<file path="src/rtl/noc_outport_arbiter.sv">
// noc_outport_arbiter
// Switch allocator plus output register for one router output port.
// Head flits from the inputs compete round-robin. The winner holds the
// output (wormhole lock) until its tail flit is accepted. One registered
// flit stage drives the downstream link.
module noc_outport_arbiter #(
  parameter int NUM_IN   = 5,
  parameter int FLIT_W   = 64,
  parameter int HEAD_BIT = FLIT_W - 1,
  parameter int TAIL_BIT = FLIT_W - 2
) (
  input  logic                     clk,
  input  logic                     rst,
  input  logic [NUM_IN*FLIT_W-1:0] flit_in,
  input  logic [NUM_IN-1:0]        valid_in,
  output logic [NUM_IN-1:0]        ready_out,
  output logic [FLIT_W-1:0]        flit_out,
  output logic                     valid_out,
  input  logic                     ready_in,
  output logic [NUM_IN-1:0]        lock_owner,
  output logic                     pkt_done,
  output logic                     err_orphan
);

  localparam int PTR_W = (NUM_IN > 1) ? $clog2(NUM_IN) : 1;

  localparam logic [0:0] ST_IDLE   = 1'b0;
  localparam logic [0:0] ST_LOCKED = 1'b1;

  // Convert an input index into a one-hot input mask.
  function automatic logic [NUM_IN-1:0] onehot(input logic [PTR_W-1:0] idx);
    logic [NUM_IN-1:0] v;
    v      = '0;
    v[idx] = 1'b1;
    return v;
  endfunction

  logic [0:0]        state_r;
  logic [PTR_W-1:0]  ptr_r;
  logic [PTR_W-1:0]  owner_r;
  logic [NUM_IN-1:0] lock_owner_r;
  logic [FLIT_W-1:0] flit_out_r;
  logic              valid_out_r;
  logic              pkt_done_r;
  logic              err_orphan_r;

  logic              load_ok_s;
  logic [NUM_IN-1:0] eligible_s;
  logic [NUM_IN-1:0] orphan_s;
  logic              grant_vld_s;
  logic [PTR_W-1:0]  grant_idx_s;
  logic [PTR_W-1:0]  scan_idx_s;
  logic [NUM_IN-1:0] ready_s;
  logic              accept_s;
  logic [PTR_W-1:0]  sel_idx_s;
  logic [FLIT_W-1:0] sel_flit_s;
  logic              sel_tail_s;
  logic [PTR_W-1:0]  ptr_next_s;

  // The output stage can take a new flit when it is empty or being drained.
  assign load_ok_s = ~valid_out_r | ready_in;

  // Classify each requesting input: heads may compete, non-heads are orphans when idle.
  always_comb begin
    eligible_s = '0;
    orphan_s   = '0;
    for (int i = 0; i < NUM_IN; i++) begin
      eligible_s[i] = valid_in[i] &  flit_in[i*FLIT_W + HEAD_BIT];
      orphan_s[i]   = valid_in[i] & ~flit_in[i*FLIT_W + HEAD_BIT];
    end
  end

  // Round-robin scan from ptr; walking downward lets the closest eligible input win last.
  always_comb begin
    grant_vld_s = 1'b0;
    grant_idx_s = '0;
    scan_idx_s  = '0;
    for (int k = NUM_IN - 1; k >= 0; k--) begin
      scan_idx_s = PTR_W'((int'(ptr_r) + k) % NUM_IN);
      if (eligible_s[scan_idx_s]) begin
        grant_vld_s = 1'b1;
        grant_idx_s = scan_idx_s;
      end else begin
        grant_vld_s = grant_vld_s;
        grant_idx_s = grant_idx_s;
      end
    end
  end

  // Per-input ready: the winning head in IDLE or the lock owner, gated by output space and reset.
  always_comb begin
    ready_s = '0;
    case (state_r)
      ST_IDLE: begin
        if (grant_vld_s) begin
          ready_s = onehot(grant_idx_s);
        end else begin
          ready_s = '0;
        end
      end
      ST_LOCKED: ready_s = lock_owner_r;
      default:   ready_s = '0;
    endcase
    ready_s = ready_s & {NUM_IN{load_ok_s & ~rst}};
  end

  assign accept_s = |(ready_s & valid_in);

  // Select which input's flit is forwarded: the owner while locked, else the arbitration winner.
  always_comb begin
    sel_flit_s = '0;
    if (state_r == ST_LOCKED) begin
      sel_idx_s = owner_r;
    end else begin
      sel_idx_s = grant_idx_s;
    end
    for (int i = 0; i < NUM_IN; i++) begin
      if (sel_idx_s == PTR_W'(i)) begin
        sel_flit_s = flit_in[i*FLIT_W +: FLIT_W];
      end else begin
        sel_flit_s = sel_flit_s;
      end
    end
  end

  assign sel_tail_s = sel_flit_s[TAIL_BIT];

  // Priority moves one past the input that actually won, wrapping at NUM_IN-1.
  always_comb begin
    if (grant_idx_s == PTR_W'(NUM_IN - 1)) begin
      ptr_next_s = '0;
    end else begin
      ptr_next_s = grant_idx_s + 1'b1;
    end
  end

  // Arbitration state, wormhole lock, output register and status flags.
  always_ff @(posedge clk) begin
    if (rst) begin
      state_r      <= ST_IDLE;
      ptr_r        <= '0;
      owner_r      <= '0;
      lock_owner_r <= '0;
      flit_out_r   <= '0;
      valid_out_r  <= 1'b0;
      pkt_done_r   <= 1'b0;
      err_orphan_r <= 1'b0;
    end else begin
      pkt_done_r <= 1'b0;

      if (load_ok_s) begin
        if (accept_s) begin
          flit_out_r  <= sel_flit_s;
          valid_out_r <= 1'b1;
        end else begin
          valid_out_r <= 1'b0;
        end
      end

      case (state_r)
        ST_IDLE: begin
          if (|orphan_s) begin
            err_orphan_r <= 1'b1;
          end
          if (accept_s) begin
            ptr_r <= ptr_next_s;
            if (sel_tail_s) begin
              pkt_done_r <= 1'b1;
            end else begin
              state_r      <= ST_LOCKED;
              owner_r      <= grant_idx_s;
              lock_owner_r <= onehot(grant_idx_s);
            end
          end
        end
        ST_LOCKED: begin
          if (accept_s && sel_tail_s) begin
            state_r      <= ST_IDLE;
            lock_owner_r <= '0;
            pkt_done_r   <= 1'b1;
          end
        end
        default: begin
          state_r      <= ST_IDLE;
          lock_owner_r <= '0;
        end
      endcase
    end
  end

  assign ready_out  = ready_s;
  assign flit_out   = flit_out_r;
  assign valid_out  = valid_out_r;
  assign lock_owner = lock_owner_r;
  assign pkt_done   = pkt_done_r;
  assign err_orphan = err_orphan_r;

endmodule

</file>
<file path="config.mk">
export PLATFORM = asap7
export DESIGN_NAME = noc_outport_arbiter
export DESIGN_NICKNAME = d
export VERILOG_FILES = /design/src/rtl/noc_outport_arbiter.sv
export SDC_FILE = /design/constraint.sdc
export NUM_CORES = 1
export LEC_CHECK = 0
export BUFFER_PORTS_ARGS = -buffer_cell BUFx4_ASAP7_75t_R
export CAP_MARGIN = 20
export CORE_UTILIZATION = 50
export CORNER = TC
export DETAILED_ROUTE_END_ITERATION = 10
export GPL_ROUTABILITY_DRIVEN = 0
export PLACE_DENSITY = 0.84
export SLEW_MARGIN = 25
export SYNTH_ARGS = -nofsm -noshare
export SYNTH_HDL_FRONTEND = slang
export SYNTH_SLANG_ARGS = --single-unit
</file>
<file path="constraint.sdc">
# times in ps, capacitances in fF
create_clock -name clk -period 570 [get_ports clk]
set_clock_uncertainty 20 [all_clocks]
set_input_delay 57 -clock clk [delete_from_list [all_inputs] [get_ports clk]]
set_output_delay 57 -clock clk [all_outputs]
set_load 3 [all_outputs]
</file>
Word level (Yosys, flattened, before mapping). Index checks and enable logic that the tools add are counted.

Bits in registers: 79. Bits of input ports: 328. Word-level logic and storage cells: 110.

Add/sub/neg operators: 5. Div/mod/pow operators: 5. Magnitude comparators: 7. Eq/ne operators: 8. Mux-type cells: 44. Bitwise gates (word level): 23. Reductions and logical operators: 10.

Operators with widths (count): $mux 64 (5); $mod 32x4->32 const B (4); $mod 4x4->32 const B (1); $lt 3x4->1 const B (6); $mux 3 (7); $mux 5 (4); $pmux 5 s2 (2); $mux 1 (18); $bmux 1 s3 (5); $and 1x1->1 (11); $and 5x5->5 (2); $reduce_or 5->1 (2); $not 1->1 (9); $add 3x2->4 const B (2); $eq 3x2->1 const B (2); $eq 3x3->1 const B (2); $reduce_and 2->1 (3); $reduce_and 3->1 (2); $add 3x1->4 const B (1); $add 3x3->4 const B (1); $ne 2x2->1 const B (2); $pmux 1 s2 (2); $add 3x1->3 const B (1); $demux 1 s3 (1); other kinds (6) (7).

Logic depth before layout (Yosys ltp). Gate-level depths: netlist of the first run.

Word-level depth: 21. Depth in mapped cells: 16.

Worst setup path before layout of the first run. No wires, ideal clock.

Path kind: reg-to-reg. Start: reg ptr_r[1]. End: reg flit_out_r[0], in the netlist flit_out[0]. Setup time: 6.8 ps. Arrival time: 487.1 ps. Required time: 543.2 ps. Path slack: 56.1 ps. Stages on the path, launching flop included: 16. Buffers on the path: 4. Clock period less this slack: 513.9 ps. Cell sequence: DFFHQNx1 -> INVx1 -> BUFx2 -> AND4x1 -> AOI211x1 -> AO21x1 -> OR3x1 -> NAND3x1 -> NAND2x1 -> BUFx2 -> BUFx3 -> BUFx2 -> AND2x2 -> OA21x2 -> OR4x1 -> OA211x2.

Word-level cells in the longest chain between the ends: 19. Elaborated cells between the ends (all ways): 51. Classes of those cells: add/sub: 4; div: 5; order compare: 2; eq/ne: 4; mux: 30; bitwise: 2; reduce/logical: 4.

Ends and longest elaborated chain: start: declaration (RTL line 39) `logic [PTR_W-1:0] ptr_r;`; start signal: assignment (RTL line 166) `ptr_r <= ptr_next_s;`; $add 3x3->4 (RTL line 79) `scan_idx_s = PTR_W'((int'(ptr_r) + k) % NUM_IN);`; $mod 32x4->32 (RTL line 79); $bmux 1 s3 (RTL line 80) `if (eligible_s[scan_idx_s]) begin`; $mux 1 (not written as such) (RTL line 80); $mux 3 (5 in series) (RTL line 80); $lt 3x4->1 (not written as such) or $ge 3x1->1 (tied branches) (RTL line 34) `v[idx] = 1'b1;`; $logic_and 1x1->1 (not written as such) (RTL line 34); $mux 1 (not written as such) (RTL line 34); $demux 1 s3 (RTL line 34); $mux 5 (RTL line 95) `if (grant_vld_s) begin`; $pmux 5 s2 (RTL line 93) `case (state_r)`; $and 5x5->5 (RTL line 104) `ready_s = ready_s & {NUM_IN{load_ok_s & ~rst}};`; $and 5x5->5 (RTL line 107) `assign accept_s = |(ready_s & valid_in);`; $reduce_or 5->1 (RTL line 107); $reduce_and 2->1 (no source line); end signal: assignment (RTL line 153) `flit_out_r <= sel_flit_s;`; end: declaration (RTL line 42) `logic [FLIT_W-1:0] flit_out_r;`.

Parallel ways exist; a longest one is shown, timed or not. The select of a mux whose other input is x is not followed. A chain may end at the register's enable or synchronous reset.

Worst setup path after layout of the first run.
Start: reg ptr_r[2]. End: reg flit_out_r[29], in the netlist flit_out[29].

Same word-level chain as after synthesis.

==> qor.yml, run 1 <==
clk_pin_slew_ps: 26
syn_nets: 1374
min_period_ps: 563
hold_viol: 0
coreArea_um2: 221
rr_startpoint: "ptr_r[2]"
design_area_um2: 158
grt_pass1_vias: 10400
ant_nets: 0
syn_area_um2: 112
cp-startpoint: "ptr_r[2]"
cp.required_ps: 611
max_freq_mhz: 1780
cp_max_fo: 51
ff2ff_setup_slack_ps: 7
dp_hpwl_um: 3060
ir_drop_v: 0.00675
die_x_um: 17.0
wl_um: 4110
ys.warnings.count: 1
synthArstFlopShare: 0
io_pins: 405
syn_to_final_growth_pct: 40.9
synth_top_flop_cell: "DFFHQNx1"
powerDensity_nw_per_um2: 15000
max-clock-path-buffers: 2
clk_latency_ps: 65
drtIter0Drc: 253
finish.utilization: 0.713
viasPerCell: 7.76
grt_pass1_wl_um: 5910
cts_tree: "built"
fin_crit_sh: 0.988
slew_violations: 0
holdCritPathClass: "input pin to flip-flop"
fp.dieH_um: 17.0
clkSinkCount: 79
critPathArrivalTime_ps: 604
grtUsageTotal: 0.165
drt_pass1_iterations: 4
nNetsFinal: 1734
leakage_uw: 0.162
seq_area_frac_synth: 0.206
grt_start_max_net_pins: 125
num_rows: 55
yosysUniqueCellTypes: 36
htreeDepth: 3
whs_ps: 13.5
critical_path_class: "flip-flop to flip-flop"
cap_violations: 0
start_util: 0.506
placed_cell_area_um2: 153
port_buffers: 404
drive_gt1_frac: 0.650
die_area_um2: 288
syn-mean-instance-area_um2: 0.107
worst_slew_margin_rel: 0.657
clock-root-buffer: "BUFx4"
synth_seq_cells: 79
setup-tns-final_ps: 0
setup.worst_path.end_class: "flip-flop"
crit_path_start_kind: "flip-flop"
min-delay-start: "rst"
num_vias: 11800
rsz0062_at_grt: "yes"
antenna_cells: 0
avgRoutedWirePerCell_um: 2.70
finalSetupViolCount: 0
grt_overflow_total: 0
status: "complete, no violations"
drc: 0
worstMarginPinSlew_ps: 110
cts_buffers: 9
synth_cells: 1046
## cells by family after synthesis
family                 after synthesis  synth area share
AO/OA/AOI/OAI                      289             0.294
XOR/XNOR                             6           0.00872
buffers and inverters              189             0.102
flip-flops                          79             0.206
AND/OR/NAND/NOR                    483             0.390
## metal layers
metal / track usage / wire (um) / vias to the layer above / share of wire
M1: - / - / 4406 / -
M2: 0.348 / 1280 / 6057 / 0.31
M3: 0.305 / 1800 / 1111 / 0.44
M4: 0.110 / 803 / 236 / 0.20
M5: 0.0487 / 219 / 0 / 0.053
M6: 0 / 0 / 0 / 0
M7: 0 / 0 / - / 0
## path summary, 6_finish.rpt
path	end	depth (start not counted)
worst min register to register	err_orphan	2
worst max register to register	flit_out[29]	16
worst max-delay path	flit_out[29]	16
worst min-delay path	state_r	3
## what timing repair did
| action | CTS | global route |
|---|---|---|
| setup endpoints to repair | 0 | 67 |
| resized for setup | 0 | 25 |
| setup buffers | 0 | 17 |
| endpoints found under the hold margin | 1 | 0 |
| hold buffers | 1 | 0 |
## through the flow
step	cells	power [uW]	setup slack, ps
global route	1521	2440	-2.71
global placement	1483	2160	27.7
floorplan	1046	1880	56.1
finish	1521	2370	6.75
detailed placement	1485	2170	21.5
CTS	1502	2290	12.6
## Yosys cell counts, types with 2 or more instances
cell type | count | area (um^2)
AO211x2 | 2 | 0.467
BUFx3 | 3 | 0.262
OAI22x1 | 2 | 0.292
OA31x2 | 8 | 1.75
AOI211x1 | 4 | 0.700
BUFx6f | 3 | 0.437
OAI21x1 | 3 | 0.350
AND3x1 | 147 | 12.9
XOR2x2 | 2 | 0.321
AO221x1 | 3 | 0.437
AND4x1 | 8 | 0.816
NAND3x1 | 2 | 0.321
NOR2x1 | 15 | 1.31
AOI22x1 | 5 | 0.729
OR2x2 | 5 | 0.437
OR4x1 | 70 | 7.14
OR3x1 | 13 | 1.14
AOI21x1 | 7 | 0.816
AO222x2 | 3 | 0.525
INVx1 | 90 | 3.94
NOR3x1 | 2 | 0.321
NAND2x1 | 14 | 1.22
XNOR2x2 | 3 | 0.481
DFFHQNx1 | 79 | 23.0
AO21x1 | 26 | 2.27
AO22x1 | 10 | 1.31
OA211x2 | 73 | 8.51
OA21x2 | 139 | 14.2
BUFx2 | 92 | 6.71
AND2x2 | 207 | 18.1
## state kept, by name, summed over array words and instances, names as in the netlist
register	flops
err_orphan	1
valid_out	1
pkt_done	1
state_r	1
flit_out	64
lock_owner	5
ptr_r	3
owner_r	3
## report_power, final
group	total, uW	switching, uW	leakage [uW]	internal, uW
logic	1960	938	0.142	1030
registers	281	16.6	0.0178	265
clock network	120	60.6	0.00241	59.5
total	2370	1020	0.162	1350
## cell type report
| cell class | instances | area, um^2 |
|---|---|---|
| multi-input combinational | 778 | 78.6 |
| fill | 1218 | 63.4 |
| timing repair buffer | 447 | 47.1 |
| sequential | 79 | 23.0 |
| inverter | 91 | 4.07 |
| tap | 110 | 3.21 |
| clock buffer | 15 | 1.85 |
| clock inverter | 1 | 0.0729 |
## layout by cell type (no fill, tap or decap), types with 4 or more instances in the layout
master / instances
AND2x4: 14
AOI21x1: 7
AND3x1: 147
AO21x1: 25
OR4x1: 70
DFFHQNx1: 79
OA31x2: 8
NOR2x1: 15
BUFx3: 23
AOI211x1: 4
INVx2: 4
OA21x2: 139
INVx1: 86
OA211x2: 73
BUFx2: 4
AND2x2: 193
BUFx6f: 9
AND4x1: 8
NAND2x1: 13
AOI22x1: 5
BUFx4: 414
AO22x1: 9
OR2x2: 5
OR3x1: 13
## worst max-delay path, cell delays in order (launching register included)
cell and delay [ps]:
DFFHQNx1 65, BUFx3 24, XNOR2x1 32, BUFx3 28, NOR2x1 11, OR4x1 42
BUFx3 24, NAND2x1 16, AND3x1 32, NAND3x1 19, BUFx3 23, BUFx10 30
BUFx6f 42, AND3x1 28, OA21x2 23, OR4x1 36, OA211x2 36
Note: power is estimated with default switching activity, not from simulation.
==> inputs of run 2 (changes only) <==
--- a/config.mk
+++ b/config.mk
@@ -5,13 +5,14 @@
 export SDC_FILE = /design/constraint.sdc
 export NUM_CORES = 1
 export LEC_CHECK = 0
+export ABC_AREA = 1
 export BUFFER_PORTS_ARGS = -buffer_cell BUFx4_ASAP7_75t_R
 export CAP_MARGIN = 20
-export CORE_UTILIZATION = 50
+export CORE_UTILIZATION = 49
 export CORNER = TC
 export DETAILED_ROUTE_END_ITERATION = 10
 export GPL_ROUTABILITY_DRIVEN = 0
-export PLACE_DENSITY = 0.84
+export PLACE_DENSITY = 0.83
 export SLEW_MARGIN = 25
 export SYNTH_ARGS = -nofsm -noshare
 export SYNTH_HDL_FRONTEND = slang
==> qor.yml, run 2 <==
timing.rr.end: "flit_out[63]"  # was flit_out[29]
num_rows: 54  # was 55
synth_top_flop_cell: "DFFHQNx1"  # unchanged
drtIter0Drc: 159  # was 253
worst_slew_margin_rel: 0.618  # was 0.657
worstHoldEndpoint: "flit_out[59]"  # was state_r
final_common_cell: "BUFx4"  # unchanged
avgRoutedWirePerCell_um: 2.53  # was 2.70 um
antenna_cells: 0  # unchanged
drive_gt1_frac: 0.401  # was 0.650
synth_cells: 962  # was 1046
io_pins: 405  # unchanged
seq_area_um2: 23.1  # was 23.0 um^2
critPathMaxStageDelay_ps: 76  # was 65 ps
placed_cell_area_um2: 151  # was 153 um^2
status: "finished with violations"  # was complete, no violations
crit_family: "compound AO/OA/AOI/OAI gates"  # was simple AND/OR/NAND/NOR gates
dpl.cell_count: 1460  # was 1485
rsz0062_at_grt: "yes"  # unchanged
violations: "setup timing"
final_cell_mix: "BUFx4 (413), NAND2x1 (241), INVx1 (112)"  # was BUFx4 (414), AND2x2 (193), AND3x1 (147)
final_cells: 1517  # was 1521
wl_um: 3840  # was 4110 um
die_area_um2: 281  # was 288 um^2
rr_startpoint: "ptr_r[2]"  # unchanged
fp.dieH_um: 16.8  # was 17.0 um
nNetsFinal: 1733  # was 1734
htreeDepth: 3  # unchanged
crit_path_start_kind: "flip-flop"  # unchanged
wl_m2_um: 1130  # was 1280 um
slew_violations: 0  # unchanged
worstHoldPathCells: 3  # unchanged
ant_nets: 0  # unchanged
ys_top_cells_by_count: "NAND2x1 (243), INVx1 (115), AOI21x1 (97)"  # was AND2x2 (207), AND3x1 (147), OA21x2 (139)
largest_register_ffs: 64  # unchanged
cp.required_ps: 608  # was 611 ps
yosysTopAreaCellShare: 0.215  # was 0.206
synth_seq_cells: 79  # unchanged
start_util: 0.497  # was 0.506
grt_start_max_net_pins: 73  # was 125
critPathArrivalTime_ps: 622  # was 604 ps
min_period_ps: 585  # was 563 ps
max_freq_mhz: 1710  # was 1780 MHz
syn-mean-instance-area_um2: 0.111  # was 0.107 um^2
syn_area_um2: 107  # was 112 um^2
drt_pass1_iterations: 3  # was 4
cp_max_fo: 47  # was 51
path_buf_inv: 3  # was 6
grt_overflow_total: 0  # unchanged
yosysUniqueCellTypes: 34  # was 36
grt_pass1_vias: 10200  # was 10.4k
die_x_um: 16.8  # was 17.0 um
clkSinkCount: 79  # unchanged
syn_nets: 1290  # was 1374
seq_area_frac_synth: 0.215  # was 0.206
finalSetupViolCount: 5  # was 0
holdCritPathClass: "input pin to flip-flop"  # unchanged
ff2ff_setup_slack_ps: -15  # was 7 ps
viasPerCell: 7.07  # was 7.76
wl_m4_um: 624  # was 803 um
hold_viol: 0  # unchanged
crit_chain: "BUFx3 -> XNOR2x2 -> NOR2x1 -> NOR2x1 -> NAND2x1 -> OAI21x1 -> AOI21x1 -> NAND2x1 -> AOI21x1 -> OAI21x1 -> AOI21x1 -> BUFx6f -> NOR2x1 -> BUFx10 -> AOI22x1 -> OA21x2 -> AND3x1 -> AOI211x1"  # was BUFx3 -> XNOR2x1 -> BUFx3 -> NOR2x1 -> OR4x1 -> BUFx3 -> NAND2x1 -> AND3x1 -> NAND3x1 -> BUFx3 -> BUFx10 -> BUFx6f -> AND3x1 -> OA21x2 -> OR4x1 -> OA211x2
yosys.area.top_type: "DFFHQNx1"  # unchanged
drc: 0  # unchanged
min-delay-start: "flit_in[251]"  # was rst
grt_pass1_wl_um: 5560  # was 5910 um
dp_worst_setup_slack_ps: -11.6  # was 21.5 ps
clk_latency_ps: 65  # about the same
reg2reg_depth: 18  # was 16
num_vias: 10700  # was 11.8k
max-clock-path-buffers: 2  # unchanged
synth.area.top_cells: "DFFHQNx1 (22%), NAND2x1 (20%), AOI21x1 (11%), AO21x1 (5.8%), INVx1 (4.7%)"  # was DFFHQNx1 (21%), AND2x2 (16%), OA21x2 (13%), AND3x1 (11%), OA211x2 (7.6%)
crit_slowest_cell: "DFFHQNx2"  # was DFFHQNx1
syn_to_final_growth_pct: 49.2  # was 40.9%
cap_violations: 0  # unchanged
cts_tree: "built"  # unchanged
coreArea_um2: 215  # was 221 um^2
multi_input_area_um2: 74.1  # was 78.6 um^2
fillCellCount: 1071  # was 1218
cts_buffers: 9  # unchanged
grtUsageTotal: 0.159  # was 0.165
fin_ws_ps: -14.5  # was 6.75 ps
worstMarginPinSlew_ps: 122  # was 110 ps
fin_crit_sh: 1.03  # was 0.988
ys.warnings.count: 1  # unchanged
design_area_um2: 160  # was 158 um^2
dr_wl_m3_um: 1720  # was 1800 um
clock-root-buffer: "BUFx4"  # unchanged
yosysMostFrequentCell: "NAND2x1"  # was AND2x2
setup.worst_path.end_class: "flip-flop"  # unchanged
dp_hpwl_um: 3180  # was 3060 um
critical_path_class: "flip-flop to flip-flop"  # unchanged
clk_pin_slew_ps: 28  # was 26 ps
port_buffers: 404  # unchanged
synthArstFlopShare: 0  # unchanged
==> run 2: cell families (layout without fill, tap and decap cells) <==
kind of cell,after synthesis,count (layout),synth area share
compound gates,283,283,0.312
xor+xnor,6,6,0.00900
buf+inv,183,629,0.0976
flops,79,79,0.215
simple gates,411,412,0.366
==> run 2: metrics by stage <==
stage / utilization / hold WS (ps) / TNS (ps)
after floorplan: - / 36.5 / 0
after global placement: 0.705 / 38.5 / -3.56
after detailed placement: 0.705 / 37.9 / -192
after CTS: 0.720 / 0.258 / 0
after global routing: 0.742 / 0.535 / -134
final: 0.742 / 2.62 / -28.9
==> run 2: worst max-delay path by stage <==
stage / startpoint / to / slack [ps] / cells after the start
6_report: ptr_r[2] / flit_out[63] / -15 / 18
5_1_grt: ptr_r[2] / lock_owner[4] / -10 / 19
4_1_cts: ptr_r[0] / flit_out[62] / 0.05 / 19
3_5_place_dp: ptr_r[2] / flit_out[62] / -12 / 19
3_3_place_gp: ptr_r[2] / flit_out[62] / -4 / 19
2_1_floorplan: ptr_r[1] / flit_out[22] / 21 / 19
==> run 2: routing by layer <==
metal / vias up / global-route usage / share of wire
M1: 4113 / - / -
M2: 5415 / 0.297 / 0.29
M3: 906 / 0.293 / 0.45
M4: 292 / 0.113 / 0.16
M5: 0 / 0.0882 / 0.096
M6: 0 / 0 / 0
M7: - / 0 / 0
==> run 2: final cells by class <==
| class | instances | share of cell area |
|---|---|---|
| multi-input combinational | 701 | 0.464 |
| timing repair buffer | 490 | 0.320 |
| sequential | 79 | 0.144 |
| inverter | 124 | 0.0357 |
| tap | 108 | 0.0197 |
| clock buffer | 14 | 0.0143 |
| clock inverter | 1 | 0.00201 |
==> run 2: timing repair <==
item | CTS | global route
pin swaps | 1 | 25
endpoints found under the hold margin | 3 | 1
endpoints found under the setup margin | 47 | 76
setup buffers | 2 | 32
hold buffers | 3 | 1
gates cloned | 0 | 2
resized for setup | 3 | 26
==> run 2: worst reg2reg max path, stage delays in order, from the launching register on <==
cell	delay, ps
DFFHQNx2	76
BUFx3	26
XNOR2x2	45
NOR2x1	22
NOR2x1	15
NAND2x1	15
OAI21x1	18
AOI21x1	30
NAND2x1	21
AOI21x1	18
OAI21x1	18
AOI21x1	32
BUFx6f	36
NOR2x1	23
BUFx10	34
AOI22x1	65
OA21x2	26
AND3x1	26
AOI211x1	12
Power of run 2 is left out: the tool's default activity adds up to more than one toggle a clock period on the data nets, which glitch-free logic cannot reach.
==> inputs of run 3 (changes only) <==
--- a/config.mk
+++ b/config.mk
@@ -10,9 +10,11 @@
 export CAP_MARGIN = 20
 export CORE_UTILIZATION = 49
 export CORNER = TC
+export CTS_CLUSTER_SIZE = 10
 export DETAILED_ROUTE_END_ITERATION = 10
 export GPL_ROUTABILITY_DRIVEN = 0
 export PLACE_DENSITY = 0.83
+export RECOVER_POWER = 50
 export SLEW_MARGIN = 25
 export SYNTH_ARGS = -nofsm -noshare
 export SYNTH_HDL_FRONTEND = slang
==> qor.yml, run 3 (same netlist as run 2, synthesis figures left out) <==
htreeDepth: 3  # unchanged
finalSetupViolCount: 5  # unchanged
cp-startpoint: "ptr_r[2]"  # unchanged
port_buffers: 404  # unchanged
cts_tree: "built"  # unchanged
max_freq_mhz: 1710  # about the same
setup.worst_path.end_class: "flip-flop"  # unchanged
syn_to_final_growth_pct: 49.0  # was 49.2%
drtIter0Drc: 157  # was 159
hold_viol: 0  # unchanged
crit_end: "flit_out[63]"  # unchanged
dp_hpwl_um: 3180  # unchanged
cp.required_ps: 608  # about the same
nNetsFinal: 1733  # unchanged
dr_wl_m3_um: 1720  # about the same
clkSinkCount: 79  # unchanged
coreArea_um2: 215  # unchanged
crit_path_start_kind: "flip-flop"  # unchanged
die_area_um2: 281  # unchanged
grt_pass1_vias: 10200  # unchanged
antenna_cells: 0  # unchanged
wl_um: 3840  # about the same
ff2ff_setup_slack_ps: -15  # about the same
grt_start_max_net_pins: 73  # unchanged
final_cells: 1517  # unchanged
worst_slew_margin_rel: 0.547  # was 0.618
multi_input_area_um2: 74.1  # unchanged
whs_ps: 2.41  # was 2.62 ps
holdCritPathClass: "input pin to flip-flop"  # unchanged
grtUsageTotal: 0.159  # unchanged
fillCellCount: 1074  # was 1071
dpl.cell_count: 1460  # unchanged
violations: "setup timing"  # unchanged
num_rows: 54  # unchanged
drive_gt1_frac: 0.401  # unchanged
num_vias: 10700  # about the same
reg2reg_depth: 18  # unchanged
dp_worst_setup_slack_ps: -11.6  # unchanged
avgRoutedWirePerCell_um: 2.53  # about the same
cts_buffers: 9  # unchanged
seq_area_um2: 23.1  # unchanged
max-clock-path-buffers: 2  # unchanged
cp_max_fo: 47  # unchanged
slew_violations: 0  # unchanged
clock-root-buffer: "BUFx4"  # unchanged
fin_ws_ps: -15.5  # was -14.5 ps
final_common_cell: "BUFx4"  # unchanged
finish.utilization: 0.741  # was 0.742
final_cell_mix: "BUFx4 (413), NAND2x1 (241), INVx1 (112)"  # unchanged
min_period_ps: 585  # about the same
fp.dieH_um: 16.8  # unchanged
viasPerCell: 7.06  # was 7.07
clk_pin_slew_ps: 28  # about the same
largest_register_ffs: 64  # unchanged
rsz0062_at_grt: "yes"  # unchanged
status: "finished with violations"  # unchanged
wl_m2_um: 1110  # was 1130 um
critPathArrivalTime_ps: 624  # was 622 ps
io_pins: 405  # unchanged
clk_latency_ps: 65  # about the same
crit_chain: "BUFx3 -> XNOR2x2 -> NOR2x1 -> NOR2x1 -> NAND2x1 -> OAI21x1 -> AOI21x1 -> NAND2x1 -> AOI21x1 -> OAI21x1 -> AOI21x1 -> BUFx6f -> NOR2x1 -> BUFx10 -> AOI22x1 -> OA21x2 -> AND3x1 -> AOI211x1"  # unchanged
drt_pass1_iterations: 3  # unchanged
timing.rr.end: "flit_out[63]"  # unchanged
grt_overflow_total: 0  # unchanged
drc: 0  # unchanged
critPathMaxStageDelay_ps: 76  # about the same
fin_crit_sh: 1.03  # about the same
die_x_um: 16.8  # unchanged
wl_m4_um: 643  # was 624 um
cap_violations: 0  # unchanged
worstMarginPinSlew_ps: 145  # was 122 ps
grt_pass1_wl_um: 5560  # unchanged
critical_path_class: "flip-flop to flip-flop"  # unchanged
rr_startpoint: "ptr_r[2]"  # unchanged
start_util: 0.497  # unchanged
ant_nets: 0  # unchanged
crit_slowest_cell: "DFFHQNx2"  # unchanged
-- run 3: cell type report --
| class | instances | share of cell area |
|---|---|---|
| multi-input cells | 701 | 0.465 |
| well taps | 108 | 0.0198 |
| repair buffers | 490 | 0.319 |
| clock inverters | 1 | 0.00201 |
| clock buffers | 14 | 0.0143 |
| flip-flops and latches | 79 | 0.145 |
| inverters | 124 | 0.0358 |
-- run 3: through the flow --
step,setup TNS [ps],instance area (um^2)
floorplan,0,107
global placement,-3.56,151
detailed placement,-192,151
CTS,0,155
global route,-147,159
finish,-33.8,159
-- run 3: worst min path at each step --
| stage | cells after the start | slack, ps | startpoint | end |
|---|---|---|---|---|
| 6_report | 3 | 2 | flit_in[251] | flit_out[59] |
| 3_5_place_dp | 1 | 38 | flit_out[28] | flit_out[28] |
| 3_3_place_gp | 1 | 39 | flit_out[28] | flit_out[28] |
| 2_1_floorplan | 1 | 36 | flit_out[0] | flit_out[0] |
| 5_1_grt | 3 | 0.6 | flit_in[251] | flit_out[59] |
| 4_1_cts | 3 | 0.3 | flit_in[251] | flit_out[59] |
-- run 3: timing repair --
item | CTS | global route
setup endpoints to repair | 47 | 76
hold buffers | 3 | 1
setup buffers | 2 | 32
gates resized for setup | 3 | 26
gates cloned | 0 | 2
endpoints found under the hold margin | 3 | 1
pin swaps | 1 | 25
-- run 3: critical path, delay by kind of cell, from the launching register on --
family | cells | cell delay [ps]
compound gates | 8 | 183
xor+xnor | 1 | 45
buf+inv | 3 | 95
flops | 1 | 76
simple gates | 6 | 120
-- run 3: routing by layer --
layer / GRT usage / up-vias / part of all wire
M1: - / 4113 / -
M2: 0.297 / 5380 / 0.29
M3: 0.293 / 923 / 0.45
M4: 0.113 / 290 / 0.17
M5: 0.0882 / 0 / 0.096
M6: 0 / 0 / 0
M7: 0 / - / 0
Power of run 3 is left out for the same reason.
